## config.mk

```make
export PLATFORM = asap7
export DESIGN_NAME = pong_input_hub
export DESIGN_NICKNAME = d
export VERILOG_FILES = /design/src/rtl/pong_input_hub.sv
export SDC_FILE = /design/constraint.sdc
export NUM_CORES = 1
export LEC_CHECK = 0
export BUFFER_PORTS_ARGS = -buffer_cell BUFx4_ASAP7_75t_R
export CAP_MARGIN = 30
export CELL_PAD_IN_SITES_DETAIL_PLACEMENT = 0
export CELL_PAD_IN_SITES_GLOBAL_PLACEMENT = 1
export CORE_ASPECT_RATIO = 2
export CORE_UTILIZATION = 25
export CORNER = WC
export CTS_BUF_LIST = BUFx8_ASAP7_75t_R BUFx16f_ASAP7_75t_R
export DETAILED_ROUTE_END_ITERATION = 12
export PLACE_DENSITY_LB_ADDON = 0.2
export SLEW_MARGIN = 10
export SYNTH_ARGS = -nofsm -noshare
export SYNTH_HDL_FRONTEND = slang
export SYNTH_SLANG_ARGS = --single-unit
export TNS_END_PERCENT = 1
```

## constraint.sdc

```tcl
# times in ps, capacitances in fF
create_clock -name CLK -period 620 [get_ports CLK]
set_input_delay 124 -clock CLK [delete_from_list [all_inputs] [get_ports CLK]]
set_output_delay 124 -clock CLK [all_outputs]
set_load 2 [all_outputs]
```

## src/rtl/pong_input_hub.sv

```systemverilog
// pong_input_hub: N-channel player input front end, fully synchronous to CLK.
// Per channel it synchronises and debounces a quadrature encoder and a push button,
// decodes x4 quadrature steps and keeps a saturating paddle position. It also produces
// the single-cycle SAMPLE_TICK / GAME_TICK enables and the LED heartbeat.
//
// Ports:
//   CLK          system clock
//   RST_N        asynchronous reset, active low
//   ENC_QA       [N_CH]        encoder phase A per channel (asynchronous)
//   ENC_QB       [N_CH]        encoder phase B per channel (asynchronous)
//   BUTTON       [N_CH]        push buttons, active high (asynchronous)
//   UP           [N_CH]        one-cycle pulse per forward step
//   DOWN         [N_CH]        one-cycle pulse per reverse step
//   BTN_PRESS    [N_CH]        one-cycle pulse on debounced button rising edge
//   POSITION     [N_CH*POS_W]  channel i position at [i*POS_W +: POS_W]
//   SAMPLE_TICK  one-cycle enable every SAMPLE_DIV cycles
//   GAME_TICK    one-cycle enable every SAMPLE_DIV*FSM_DIV cycles
//   LED          [4]           GAME_TICK count modulo 16
module pong_input_hub #(
  parameter int unsigned N_CH       = 2,
  parameter int unsigned SAMPLE_DIV = 75000,
  parameter int unsigned FSM_DIV    = 16,
  parameter int unsigned DEB_LEN    = 4,
  parameter int unsigned POS_W      = 11,
  parameter int unsigned POS_MIN    = 0,
  parameter int unsigned POS_MAX    = 15,
  parameter int unsigned POS_INIT   = 7,
  parameter int unsigned STEP       = 1
) (
  input  logic                  CLK,
  input  logic                  RST_N,
  input  logic [N_CH-1:0]       ENC_QA,
  input  logic [N_CH-1:0]       ENC_QB,
  input  logic [N_CH-1:0]       BUTTON,
  output logic [N_CH-1:0]       UP,
  output logic [N_CH-1:0]       DOWN,
  output logic [N_CH-1:0]       BTN_PRESS,
  output logic [N_CH*POS_W-1:0] POSITION,
  output logic                  SAMPLE_TICK,
  output logic                  GAME_TICK,
  output logic [3:0]            LED
);

  localparam int unsigned PresW = (SAMPLE_DIV > 1) ? $clog2(SAMPLE_DIV) : 1;
  localparam int unsigned GameW = (FSM_DIV > 1) ? $clog2(FSM_DIV) : 1;
  localparam int unsigned DcntW = (DEB_LEN > 1) ? $clog2(DEB_LEN) : 1;
  localparam int unsigned NBits = 3 * N_CH;
  localparam int unsigned PosWx = POS_W + 1;

  // Position arithmetic is one bit wider so neither clamp can wrap.
  localparam logic [POS_W:0]   StepX       = PosWx'(STEP);
  localparam logic [POS_W:0]   MinPlusStep = PosWx'(POS_MIN + STEP);
  localparam logic [POS_W:0]   MaxX        = PosWx'(POS_MAX);
  localparam logic [POS_W-1:0] PosMin      = POS_W'(POS_MIN);
  localparam logic [POS_W-1:0] PosMax      = POS_W'(POS_MAX);
  localparam logic [POS_W-1:0] PosInit     = POS_W'(POS_INIT);

  // Gray position of a quadrature state along the forward sequence 00,01,11,10.
  function automatic logic [1:0] gray_idx(input logic [1:0] ab);
    case (ab)
      2'b00:   gray_idx = 2'd0;
      2'b01:   gray_idx = 2'd1;
      2'b11:   gray_idx = 2'd2;
      default: gray_idx = 2'd3;
    endcase
  endfunction

  function automatic logic [POS_W-1:0] pos_dec(input logic [POS_W-1:0] p);
    logic [POS_W:0] ext;
    ext = {1'b0, p};
    if (ext < MinPlusStep) pos_dec = PosMin;
    else                   pos_dec = POS_W'(ext - StepX);
  endfunction

  function automatic logic [POS_W-1:0] pos_inc(input logic [POS_W-1:0] p);
    logic [POS_W:0] sum;
    sum = {1'b0, p} + StepX;
    if (sum > MaxX) pos_inc = PosMax;
    else            pos_inc = POS_W'(sum);
  endfunction

  // ---------------- timebase ----------------
  logic [PresW-1:0] pres_q;
  logic [GameW-1:0] game_q;
  logic [3:0]       led_q;
  logic             sample_tick;
  logic             game_tick;

  assign sample_tick = (pres_q == PresW'(SAMPLE_DIV - 1));
  assign game_tick   = sample_tick && (game_q == GameW'(FSM_DIV - 1));

  always_ff @(posedge CLK or negedge RST_N) begin
    if (!RST_N) begin
      pres_q <= '0;
      game_q <= '0;
      led_q  <= '0;
    end else begin
      pres_q <= sample_tick ? '0 : pres_q + PresW'(1);
      if (sample_tick) game_q <= game_tick ? '0 : game_q + GameW'(1);
      if (game_tick)   led_q  <= led_q + 4'd1;
    end
  end

  // ---------------- synchroniser + debounce ----------------
  // Bit layout: QA at [i], QB at [N_CH+i], BUTTON at [2*N_CH+i].
  logic [NBits-1:0]            raw;
  logic [NBits-1:0]            sync1_q, sync2_q;
  logic [NBits-1:0]            deb_q, deb_d;
  logic [NBits-1:0][DcntW-1:0] dcnt_q, dcnt_d;

  assign raw = {BUTTON, ENC_QB, ENC_QA};

  always_comb begin
    deb_d  = deb_q;
    dcnt_d = dcnt_q;
    if (sample_tick) begin
      for (int i = 0; i < NBits; i++) begin
        if (sync2_q[i] == deb_q[i]) begin
          dcnt_d[i] = '0;
        end else if (dcnt_q[i] == DcntW'(DEB_LEN - 1)) begin
          deb_d[i]  = sync2_q[i];
          dcnt_d[i] = '0;
        end else begin
          dcnt_d[i] = dcnt_q[i] + DcntW'(1);
        end
      end
    end
  end

  // ---------------- decode + position ----------------
  // Decoding compares the current debounced level with its next value, so pulses and
  // position updates land on the same edge that accepts a new level.
  logic [N_CH-1:0]             up_d, down_d, btn_d;
  logic [N_CH-1:0]             up_q, down_q, btn_q;
  logic [N_CH-1:0][POS_W-1:0]  pos_q, pos_d;

  always_comb begin
    up_d   = '0;
    down_d = '0;
    btn_d  = '0;
    pos_d  = pos_q;
    for (int i = 0; i < N_CH; i++) begin
      logic [1:0] delta;
      delta = gray_idx({deb_d[i], deb_d[N_CH+i]}) - gray_idx({deb_q[i], deb_q[N_CH+i]});
      // delta of 2 is a two-bit jump and is ignored.
      up_d[i]   = (delta == 2'd1);
      down_d[i] = (delta == 2'd3);
      btn_d[i]  = deb_d[2*N_CH+i] & ~deb_q[2*N_CH+i];
      if (up_d[i])        pos_d[i] = pos_dec(pos_q[i]);
      else if (down_d[i]) pos_d[i] = pos_inc(pos_q[i]);
    end
  end

  always_ff @(posedge CLK or negedge RST_N) begin
    if (!RST_N) begin
      sync1_q <= '0;
      sync2_q <= '0;
      deb_q   <= '0;
      dcnt_q  <= '0;
      up_q    <= '0;
      down_q  <= '0;
      btn_q   <= '0;
      pos_q   <= {N_CH{PosInit}};
    end else begin
      sync1_q <= raw;
      sync2_q <= sync1_q;
      deb_q   <= deb_d;
      dcnt_q  <= dcnt_d;
      up_q    <= up_d;
      down_q  <= down_d;
      btn_q   <= btn_d;
      pos_q   <= pos_d;
    end
  end

  assign UP          = up_q;
  assign DOWN        = down_q;
  assign BTN_PRESS   = btn_q;
  assign POSITION    = pos_q;
  assign SAMPLE_TICK = sample_tick;
  assign GAME_TICK   = game_tick;
  assign LED         = led_q;

endmodule
```

After elaboration in Yosys (flattened, before gate mapping):

Index checks and enable logic that the tools add are counted.

* $add $sub $neg: 15
* multipliers: 0
* divide/modulo/power cells: 0
* $lt $le $gt $ge: 4
* eq/ne operators: 26
* shift operators: 0
* multiplexer cells: 39
* bitwise operators: 4
* reduce and logical (&&, ||, !) cells: 7

Operators with widths (count)
* 2-to-1 mux 11 bit: 8
* adder 11 x 1 -> 12 bit (second input constant): 2
* equality test 2 bit (second input constant): 12
* greater-than comparator 12 x 4 -> 1 bit (second input constant): 2
* 2-to-1 mux 2 bit: 12
* case mux 2 bit (3 select lines): 4
* less-than comparator 11 x 1 -> 1 bit (second input constant): 2
* subtractor 11 x 1 -> 11 bit (second input constant): 2
* adder 17 x 1 -> 17 bit (second input constant): 1
* equality test 17 bit (second input constant): 1
* 2-to-1 mux 17 bit: 1
* adder 2 x 1 -> 2 bit (second input constant): 6
* equality test 2 x 1 -> 1 bit (second input constant): 6
* 2-to-1 mux 1 bit: 12
* adder 4 x 1 -> 4 bit (second input constant): 2
* logical NOT 2 bit: 4
* equality test 1 bit: 6
* 2-to-1 mux 6 bit: 1
* equality test 4 bit (second input constant): 1
* 2-to-1 mux 4 bit: 1
* nonzero test 2 bit: 2
* subtractor 2 bit: 2
* bitwise AND 1 bit: 2
* NOT 1 bit: 2
* logical AND 1 bit: 1

* register bits after elaboration: 83
* bits in latches: 0
* memory bits (writable): 0
* ROM bits: 0
* input bits: 8
* output and inout bits: 34
* word-level logic and storage cells: 112
* memories: 0

Depth between registers and ports, before layout:

Gate-level depths: netlist of run 1.

* depth after elaboration: 10
* mapped depth: 13
* mapped depth without buffers: 10

Least setup slack after synthesis of run 1:

Ideal clock, no wire load.

* kind: flip-flop to flip-flop
* from: register pres_q[0]
* to: register pos_q (netlist bit POSITION[5])
* setup time: 34.0 ps
* arrival: 642.7 ps
* data required time: 586.0 ps
* path slack: -56.8 ps
* cell stages (with the launch flop): 12
* buffers on the path: 1
* period minus slack after synthesis: 676.8 ps
* path through: DFFASRHQNx1 OR4x1 OR4x1 OR3x2 INVx2 AND2x2 AO32x1 XOR2x2 BUFx2 AO21x1 NAND2x1 AO21x2

* longest elaborated chain between the ends: 7
* elaborated cells between the ends (all ways): 11
* those cells by class: 1 x add/sub; 5 x eq/ne; 3 x mux; 2 x reduce/logical

RTL lines
* start: declaration: line 83 `logic [PresW-1:0] pres_q;`
* start signal: assignment: line 98 `pres_q <= sample_tick ? '0 : pres_q + PresW'(1);`
* equality test 17 bit (*): line 89 `assign sample_tick = (pres_q == PresW'(SAMPLE_DIV - 1));`
* 2-to-1 mux 6 bit (*): line 116 `if (sample_tick) begin`
* equality test 2 bit (tied with other cells): line 60 `case (ab)`
* case mux 2 bit (3 select lines) (*): line 60
* subtractor 2 bit (*): line 144 `delta = gray_idx({deb_d[i], deb_d[N_CH+i]}) - gray_idx({deb_q[i], deb_q[N_CH+i]});`
* equality test 2 x 1 -> 1 bit or equality test 2 bit (tied branches): line 146, 147
* 2-to-1 mux 11 bit or nonzero test 2 bit (tied branches)
* end signal: assignment: line 163 `pos_q <= {N_CH{PosInit}};`
* end signal: assignment: line 172 `pos_q <= pos_d;`
* end: declaration: line 135 `logic [N_CH-1:0][POS_W-1:0] pos_q, pos_d;`

Every way passes the cells marked *; elsewhere a longest branch is shown, timed or not.
A chain may end at the register's enable or synchronous reset.

Worst setup path in the final report of run 1:

* from: register pres_q[0]
* to: output GAME_TICK

* longest elaborated chain between the ends: 2

RTL lines
* equality test 17 bit: line 89
* logical AND 1 bit: line 90 `assign game_tick = sample_tick && (game_q == GameW'(FSM_DIV - 1));`
* end: declaration: line 40 `output logic GAME_TICK,`

No other way between the ends.

==> key figures, run 1 <==
Yosys
  – Register area share after synthesis: 47.3%
  – Post-synthesis async set-or-reset flop share: 100%
  – Synth Warn #: 1
  – Top_reg_cell synth: DFFASRHQNx1
  – Distinct cells, synth: 29
  – Syn Inst Count: 466
  – Yosys reg bits: 83
  – Syn avg cell area: 0.143 sq um
  – Mapped Area: 66.5 sq um

Clock tree
  – Clk sinks: 83
  – Skew-Pair Late Insertion Delay: 80 ps
  – Clk buf depth: 2
  – CTS clk-pin slew, worst paths: 25 ps
  – Root Driver: BUFx8
  – CTS tree: built
  – H-tree Lvls: 3
  – CTS buffer count: 9

Drt
  – Highest routed layer: M5
  – Mean routed wirelength per cell: 1.68 um
  – Number of remaining DRC errors: 0
  – Via density per instance: 5.57
  – Drt pass-1 iters: 3
  – M3 Wirelength: 823 um
  – M4 routed WL: 52 um
  – Routed Antenna Nets: 0
  – Iter 0 DRT Violations: 88
  – Detailed-route via count: 4537
  – Wirelength, routed: 1370 um
  – Wire length on M2: 461 um

Final layout
  – Most frequent cells in the layout: DFFASRHQNx1, TIEHIx1, INVx1
  – Diode count: 0
  – # nets final: 649
  – Proportion of layout cells with a drive suffix above 1: 32.7%
  – Layout overhead on the synthesized area: 27.9%

Floorplanning
  – Die W: 13.5 um
  – Initial core utilization: 25.2%
  – FP Rows: 85
  – Overall die height: 25.1 um
  – Core region area: 264 sq um
  – Die ar.: 339 sq um
  – Io pins: 42

Setup path
  – Crit Path Max Fanout: 2
  – Kind of critical path: register to primary output
  – CP bufs+invs: 3
  – CP endpoint kind: primary output
  – Delay-heaviest family, CP: simple AND/OR/NAND/NOR gates
  – Worst endpoint data arrival time: 536 ps
  – CP max stage delay: 93 ps
  – Slowest cell on crit path: DFFASRHQNx1
  – Startpoint Class: register
  – CP cell instances: OR4x1 > OR4x1 > OR3x2 > BUFx6f > OR3x1 > OR3x1 > INVx1 > BUFx6f
  – Worst Path Required: 496 ps

Timing
  – Final Setup Violations: 22
  – Clk_skew: 5.13 ps
  – RSZ-0062 raised after global routing: yes
  – Period minus WS final: 660 ps
  – Max Slew Vio Count: 0
  – Fmax: 1.51 GHz
  – Slew headroom: 35.3%
  – Final hold violation count: 0
  – Setup ws final: -40.3 ps
  – Final TNS setup: -455 ps
  – Final period util: 107%
  – Tightest Pin Transition: 207 ps

Global routing
  – Largest net degree at the start of global routing: 47
  – GRT overflow: 0
  – GRT Overall Usage: 5.25%
  – Vias in the first global route: 4568
  – Global-route wire length before repair: 2200 um

Place
  – DPL Wire Length: 1050 um
  – IO Port Bufs: 41
  – GPL Wtd Cong: 0.522

Status
  – Failing checks: setup timing
  – Status: finished, violations left

Power
  – Total power draw: 0.178 mW
  – LEAKAGE: 1110 nW
  – Power per cell area: 2090 nW/um^2
  – Max VDD drop: 0.798 mV

Run
  – Max-cap viol count: 0

Hold path
  – Hold crit path type: input pin to register
cell type report:
type	instances	area, sq um
Fill cell	1295	179
Clock buffer	11	1.92
Tie cell	83	3.63
Sequential cell	83	31.5
Multi-Input combinational cell	293	30.7
Clock inverter	4	0.306
Timing Repair Buffer	98	8.88
Tap cell	170	4.96
Inverter	73	3.24
Yosys cell counts (all sizes together), types with 3 or more instances:
| cell | n | area share (%) |
|---|---|---|
| NOR2 | 20 | 2.6 |
| DFFASRHQN | 83 | 47 |
| OR4 | 12 | 1.8 |
| OR3 | 27 | 3.6 |
| BUF | 16 | 1.8 |
| AOI21 | 4 | 0.70 |
| OR5 | 3 | 0.53 |
| AND2 | 17 | 2.2 |
| OA21 | 21 | 3.2 |
| AO22 | 5 | 0.99 |
| OA211 | 7 | 1.2 |
| OAI21 | 20 | 3.5 |
| AO32 | 3 | 0.53 |
| XOR2 | 15 | 3.6 |
| INV | 73 | 4.8 |
| OR2 | 7 | 0.92 |
| AO21 | 36 | 4.8 |
| AND4 | 14 | 2.1 |
| XNOR2 | 22 | 5.3 |
| AND3 | 35 | 4.6 |
| NAND2 | 21 | 2.8 |
path summary, 6_finish.rpt:
kind                       slack (ps)           end  depth (start not counted)        from
hold reg to reg                    68    sync2_q[0]                          1  sync1_q[0]
setup / recovery                  -40     GAME_TICK                          8   pres_q[0]
max in group asynchronous         400     dcnt_q[1]                          2       RST_N
min in group asynchronous          74    sync1_q[5]                          1       RST_N
hold / removal                     55    sync1_q[0]                          1   ENC_QA[0]
setup reg to reg                  -35  POSITION[17]                         12   pres_q[0]
cells by family (layout without fill, tap and decap cells):
kind of cell,Yosys count,count (layout),share of synthesized area (%)
other cells,1,83,0.0658
compound gates,99,99,15.7
flops,83,83,47.3
simple gates,157,157,21.4
buf+inv,89,186,6.60
xor+xnor,37,37,8.92
routing by layer:
| metal | vias up | global-route usage (%) |
|---|---|---|
| M5 | 0 | 1.96 |
| M3 | 101 | 12.8 |
| M4 | 33 | 1.49 |
| M2 | 2579 | 8.90 |
| M6 | 0 | 0 |
| M7 | - | 0 |
| M1 | 1824 | - |
registers in the layout (all words and copies together) (netlist names):
| register | count |
|---|---|
| UP | 2 |
| sync2_q | 6 |
| dcnt_q | 12 |
| DOWN | 2 |
| LED | 4 |
| deb_q | 6 |
| sync1_q | 6 |
| BTN_PRESS | 2 |
| game_q | 4 |
| POSITION | 22 |
| pres_q | 17 |
per-stage QoR:
stage / hold slack, ps / util (%) / cells / cell area [sq um] / worst slack (ps)
finish: 54.9 / 32.2 / 815 / 85.1 / -40.3
global route: 47.8 / 32.2 / 815 / 85.1 / -64.4
CTS: 50.5 / 32.2 / 815 / 85.0 / -49.8
detailed placement: 68.0 / 31.1 / 795 / 82.1 / -26.1
global placement: 67.5 / 31.1 / 795 / 82.1 / -22.0
floorplan: 67.2 / - / 548 / 70.1 / -52.1
what timing repair did:
item / 4_1_cts / 5_1_grt
setup endpoints to repair: 21 / 26
resized for setup: 11 / 1
pin swaps: 5 / 2
hold buffers: 0 / 0
setup buffers: 5 / 0
where the power goes:
group / internal [mW] / switching (mW)
clock network: 0.0491 / 0.0450
logic: 0.00190 / 0.00637
registers: 0.0737 / 0.000633
Power figures use the tool's default switching activity.
==> inputs of run 2 (changes only) <==
- MAX_ROUTING_LAYER: not set -> M5
==> key figures, run 2 (same netlist as run 1, synthesis figures left out) <==
Drt
  – Detailed-route via count: 4608
  – Mean routed wirelength per cell: 1.69 um
  – Via density per instance: 5.64
  – Routed Antenna Nets: 0
  – Drt pass-1 iters: 4
  – Number of remaining DRC errors: 0
  – Iter 0 DRT Violations: 77
  – Wirelength, routed: 1380 um

Power
  – Total power draw: 0.175 mW
  – Internal power: 0.121 mW
  – Max VDD drop: 0.883 mV
  – Net Sw Power: 0.0525 mW
  – LEAKAGE: 1110 nW
  – Power per cell area: 2050 nW/um^2
  – Clock network fraction of design power: 52.1%
  – Sw Share: 30.1%
  – Seq pwr share: 42.7%
  – Combinational power share: 5.3%

Run
  – Max-cap viol count: 0

Timing
  – Max Slew Vio Count: 0
  – Tightest Pin Transition: 211 ps
  – Period minus WS final: 664 ps
  – Fmax: 1.51 GHz
  – Final period util: 107%
  – Clk_skew: 4.31 ps
  – Final Setup Violations: 22
  – Slew headroom: 34.2%
  – Final hold violation count: 0
  – RSZ-0062 raised after global routing: yes
  – Setup ws final: -43.5 ps

Final layout
  – Layout overhead on the synthesized area: 27.8%
  – # nets final: 650
  – Most frequent cells in the layout: DFFASRHQNx1, TIEHIx1, INVx1
  – Proportion of layout cells with a drive suffix above 1: 32.5%
  – Non-Filler Instances: 817
  – Diode count: 0
  – Max reg flops: 22

Place
  – Pre-CTS setup slack: -27.6 ps
  – DPL Wire Length: 1050 um
  – Placed Cells: 795
  – GPL Wtd Cong: 0.561
  – IO Port Bufs: 41

Hold path
  – Hold crit path type: input pin to register
  – WHS Path Cells: 1

Floorplanning
  – Initial core utilization: 25.2%
  – Die W: 13.5 um
  – Io pins: 42
  – Core region area: 264 sq um
  – FP Rows: 85
  – Overall die height: 25.1 um
  – Die ar.: 339 sq um

Status
  – Failing checks: setup timing
  – Status: finished, violations left

Clock tree
  – H-tree Lvls: 3
  – Skew-Pair Late Insertion Delay: 79 ps
  – Clk sinks: 83
  – CTS clk-pin slew, worst paths: 25 ps
  – Root Driver: BUFx8
  – CTS tree: built
  – CTS buffer count: 9
  – Clk buf depth: 2

Global routing
  – GRT Overall Usage: 6.88%
  – Global-route wire length before repair: 2220 um
  – Largest net degree at the start of global routing: 47
  – Vias in the first global route: 4653
  – GRT overflow: 0

Setup path
  – Worst Path Required: 671 ps
  – Startpoint Class: register
  – Crit Path Max Fanout: 6
  – Worst endpoint data arrival time: 714 ps
  – Kind of critical path: register to register
  – R2R depth: 12
  – CP endpoint kind: register
==> run 2: repair_timing <==
item	CTS	global route
setup buffers	4	2
endpoints found under the setup margin	21	27
pin swaps	5	10
gates resized for setup	11	1
hold buffers	0	0
==> run 2: final timing paths <==
| check | to | startpoint | slack, ps |
|---|---|---|---|
| max | POSITION[17] | pres_q[1] | -44 |
| min | sync1_q[4] | BUTTON[0] | 55 |
| max reg2reg | POSITION[17] | pres_q[1] | -44 |
| min reg2reg | sync2_q[4] | sync1_q[4] | 67 |
| max in group asynchronous | dcnt_q[1] | RST_N | 396 |
| min in group asynchronous | sync1_q[5] | RST_N | 70 |
==> run 2: area by class of cell <==
type / count / area [sq um]
clock buffers: 10 / 1.75
well taps: 170 / 4.96
tie cells: 83 / 3.63
flip-flops and latches: 83 / 31.5
repair buffers: 99 / 8.97
inverters: 73 / 3.24
multi-input cells: 293 / 30.6
clock inverters: 6 / 0.394
fillers: 1317 / 179
==> run 2: per-layer routing <==
metal / wire length [um] / global-route usage, %
M5: 43 / 2.08
M3: 815 / 12.8
M2: 459 / 8.83
M6: 0 / -
M4: 59 / 1.61
M7: 0 / -
==> run 2: worst max-delay path, stage by stage, from the launching register on <==
cell         delay [ps]
DFFASRHQNx1          94
OR4x1                68
OR4x1                65
BUFx2                44
BUFx6f               30
OR5x1                75
AND4x1               35
OA211x2              49
OA21x2               46
BUFx6f               33
OR3x1                50
OAI21x1              14
AO21x1               30
==> run 2: power groups by stage <==
stage / registers (mW) / clock network [mW] / logic [mW]
CTS: 0.0745 / 0.0939 / 0.00918
global placement: 0.0763 / 0 / 0.00915
floorplan: 0.0764 / 0 / 0.00466
detailed placement: 0.0763 / 0 / 0.00915
finish: 0.0745 / 0.0909 / 0.00919
global route: 0.0745 / 0.0977 / 0.00999
==> run 2: per-stage QoR <==
stage          TNS [ps]  instance area [sq um]  hold slack, ps  utilization [%]
2_1_floorplan      -683                   70.1            67.2                -
3_3_place_gp       -201                   82.1            67.6             31.1
3_5_place_dp       -278                   82.1            67.8             31.1
4_1_cts            -624                   84.9            50.2             32.1
5_1_grt            -957                   85.0            47.2             32.2
6_report           -567                   85.0            55.3             32.2
==> inputs of run 3 (changes only) <==
- ABC_AREA: not set -> 1
- CORE_UTILIZATION: 25 -> 44
==> key figures, run 3 <==
Status
  – Status: finished, final reports clean

Clock tree
  – H-tree Lvls: 3
  – Skew-Pair Late Insertion Delay: 79 ps
  – Clk sinks: 83
  – CTS clk-pin slew, worst paths: 28 ps
  – CTS tree: built
  – Root Driver: BUFx8
  – Clk buf depth: 2
  – CTS buffer count: 9
  – # hold bufs at CTS: 0

Global routing
  – GRT Overall Usage: 8.74%
  – Vias in the first global route: 4240
  – Largest net degree at the start of global routing: 52
  – Global-route wire length before repair: 1910 um
  – GRT overflow: 0

Timing
  – Setup ws final: 29.5 ps
  – Clk_skew: 5.57 ps
  – Final hold violation count: 0
  – Fmax: 1.69 GHz
  – RSZ-0062 raised after global routing: no
  – Period minus WS final: 590 ps
  – Slew headroom: 29.5%
  – Final Setup Violations: 0
  – Max Slew Vio Count: 0
  – Tightest Pin Transition: 226 ps
  – Final period util: 95.2%

Power
  – Max VDD drop: 1.07 mV
  – LEAKAGE: 1100 nW
  – Total power draw: 0.175 mW
  – Power per cell area: 2030 nW/um^2

Yosys
  – Syn Inst Count: 501
  – Distinct cells, synth: 32
  – Yosys reg bits: 83
  – Synth Warn #: 1
  – Mapped Area: 70.8 sq um
  – Post-synthesis async set-or-reset flop share: 100%
  – Yosys top cell by area: DFFASRHQNx1
  – Count leader, synth: INVx1
  – Largest cells by area after synthesis: DFFASRHQNx1, XOR2x2, OAI21x1
  – Post-synth top area share: 44.4%
  – Commonest cells in the netlist: INVx1, DFFASRHQNx1, NAND2x1, OAI21x1, XOR2x2
  – Top_reg_cell synth: DFFASRHQNx1
  – Register area share after synthesis: 44.4%
  – Syn avg cell area: 0.141 sq um

Floorplanning
  – Die W: 11.0 um
  – Overall die height: 19.9 um
  – Initial core utilization: 44.6%
  – Io pins: 42
  – FP Rows: 66
  – Core region area: 159 sq um
  – Die ar.: 219 sq um

Place
  – GPL Wtd Cong: 0.566
  – Placed Cells: 762
  – IO Port Bufs: 41
  – Pre-CTS setup slack: -1.02 ps
  – DPL Wire Length: 878 um

Setup path
  – Kind of critical path: register to primary output
  – Startpoint Class: register
  – R2R depth: 13
  – Worst Path Required: 496 ps
  – Worst endpoint data arrival time: 466 ps
  – Crit Path Max Fanout: 4
  – Flop-to-flop setup slack: 33 ps
  – CP max stage delay: 113 ps
  – Slowest cell on crit path: DFFASRHQNx1
  – CP endpoint kind: primary output
  – CP cell instances: BUFx2 > NOR2x1 > AND4x1 > AND3x2 > AND5x1 > BUFx4

Final layout
  – Proportion of layout cells with a drive suffix above 1: 27.3%
  – Diode count: 0
  – Max reg flops: 22
  – Non-Filler Instances: 788
  – Most frequent cells in the layout: INVx1, DFFASRHQNx1, TIEHIx1
  – Layout overhead on the synthesized area: 21.8%
  – # fillers: 889
  – Footprint of the multi-input gates: 34.6 sq um
  – # nets final: 659
  – Commonest non-fill, non-tap cell in the layout: INVx1
  – Register area: 31.5 sq um

Drt
  – Via density per instance: 5.59
  – Wirelength, routed: 1140 um
  – Iter 0 DRT Violations: 41
  – Mean routed wirelength per cell: 1.44 um
  – Number of remaining DRC errors: 0
  – Detailed-route via count: 4406
  – Routed Antenna Nets: 0
  – Drt pass-1 iters: 3

Run
  – Max-cap viol count: 0

Hold path
  – Hold crit path type: input pin to register
  – WHS Path Cells: 1
[run 3: final cells by class]
| class | instances | area share (%) |
|---|---|---|
| Clock buffer | 9 | 1.83 |
| Clock inverter | 7 | 0.964 |
| Inverter | 97 | 5.02 |
| Multi-Input combinational cell | 313 | 40.2 |
| Sequential cell | 83 | 36.5 |
| Tap cell | 132 | 4.46 |
| Tie cell | 83 | 4.21 |
| Timing Repair Buffer | 64 | 6.85 |
[run 3: kinds of logic (layout without fill, tap and decap cells)]
logic type,after synthesis,after routing,synth area share (%)
DFF,83,83,44.4
buffers and inverters,104,177,6.96
AOI/OAI and AO/OA,101,101,15.9
and+or+nand+nor,171,171,23.4
other,1,83,0.0618
xor gates and xnor gates,41,41,9.29
[run 3: worst paths after layout]
check,to,from
worst min register to register,sync2_q[3],sync1_q[3]
max in group asynchronous,pres_q[0],RST_N
worst max register to register,POSITION[12],pres_q[3]
worst min-delay path,sync1_q[2],ENC_QB[0]
worst max-delay path,GAME_TICK,pres_q[16]
min in group asynchronous,UP[0],RST_N
[run 3: what timing repair did]
item                       4_1_cts  5_1_grt
gates resized for setup          2        3
pin swaps                        0        2
setup buffers                    0       10
setup endpoints to repair        2       18
[run 3: per-stage QoR]
step                      area (sq um)  setup TNS, ps  hold slack [ps]  util, %
after floorplan                   74.4              0             67.2        -
after global placement            82.8              0             67.7     52.1
after detailed placement          82.8          -1.02             68.1     52.1
after CTS                         85.3              0             53.2     53.7
after global routing              86.2              0             47.9     54.3
final                             86.2              0             55.2     54.3
[run 3: metal layers]
layer | share of wire (%) | routed length [um] | global-route usage (%) | vias up
M1 | - | - | - | 1786
M2 | 40 | 455 | 14.8 | 2474
M3 | 52 | 589 | 13.8 | 102
M4 | 3.7 | 42 | 1.39 | 44
M5 | 4.1 | 47 | 2.85 | 0
M6 | 0 | 0 | - | 0
M7 | 0 | 0 | - | -
[run 3: power breakdown]
| part | leakage (nW) | internal, mW | total, mW | switching (mW) |
|---|---|---|---|---|
| logic | 894 | 0.00181 | 0.00863 | 0.00593 |
| registers | 161 | 0.0736 | 0.0742 | 0.000452 |
| clock network | 39.7 | 0.0434 | 0.0918 | 0.0483 |
[run 3: critical path, delay by kind of cell (launching register included)]
kind                   cells  cell delay [ps]
DFF                        1              113
and+or+nand+nor            4              183
buffers and inverters      2               90
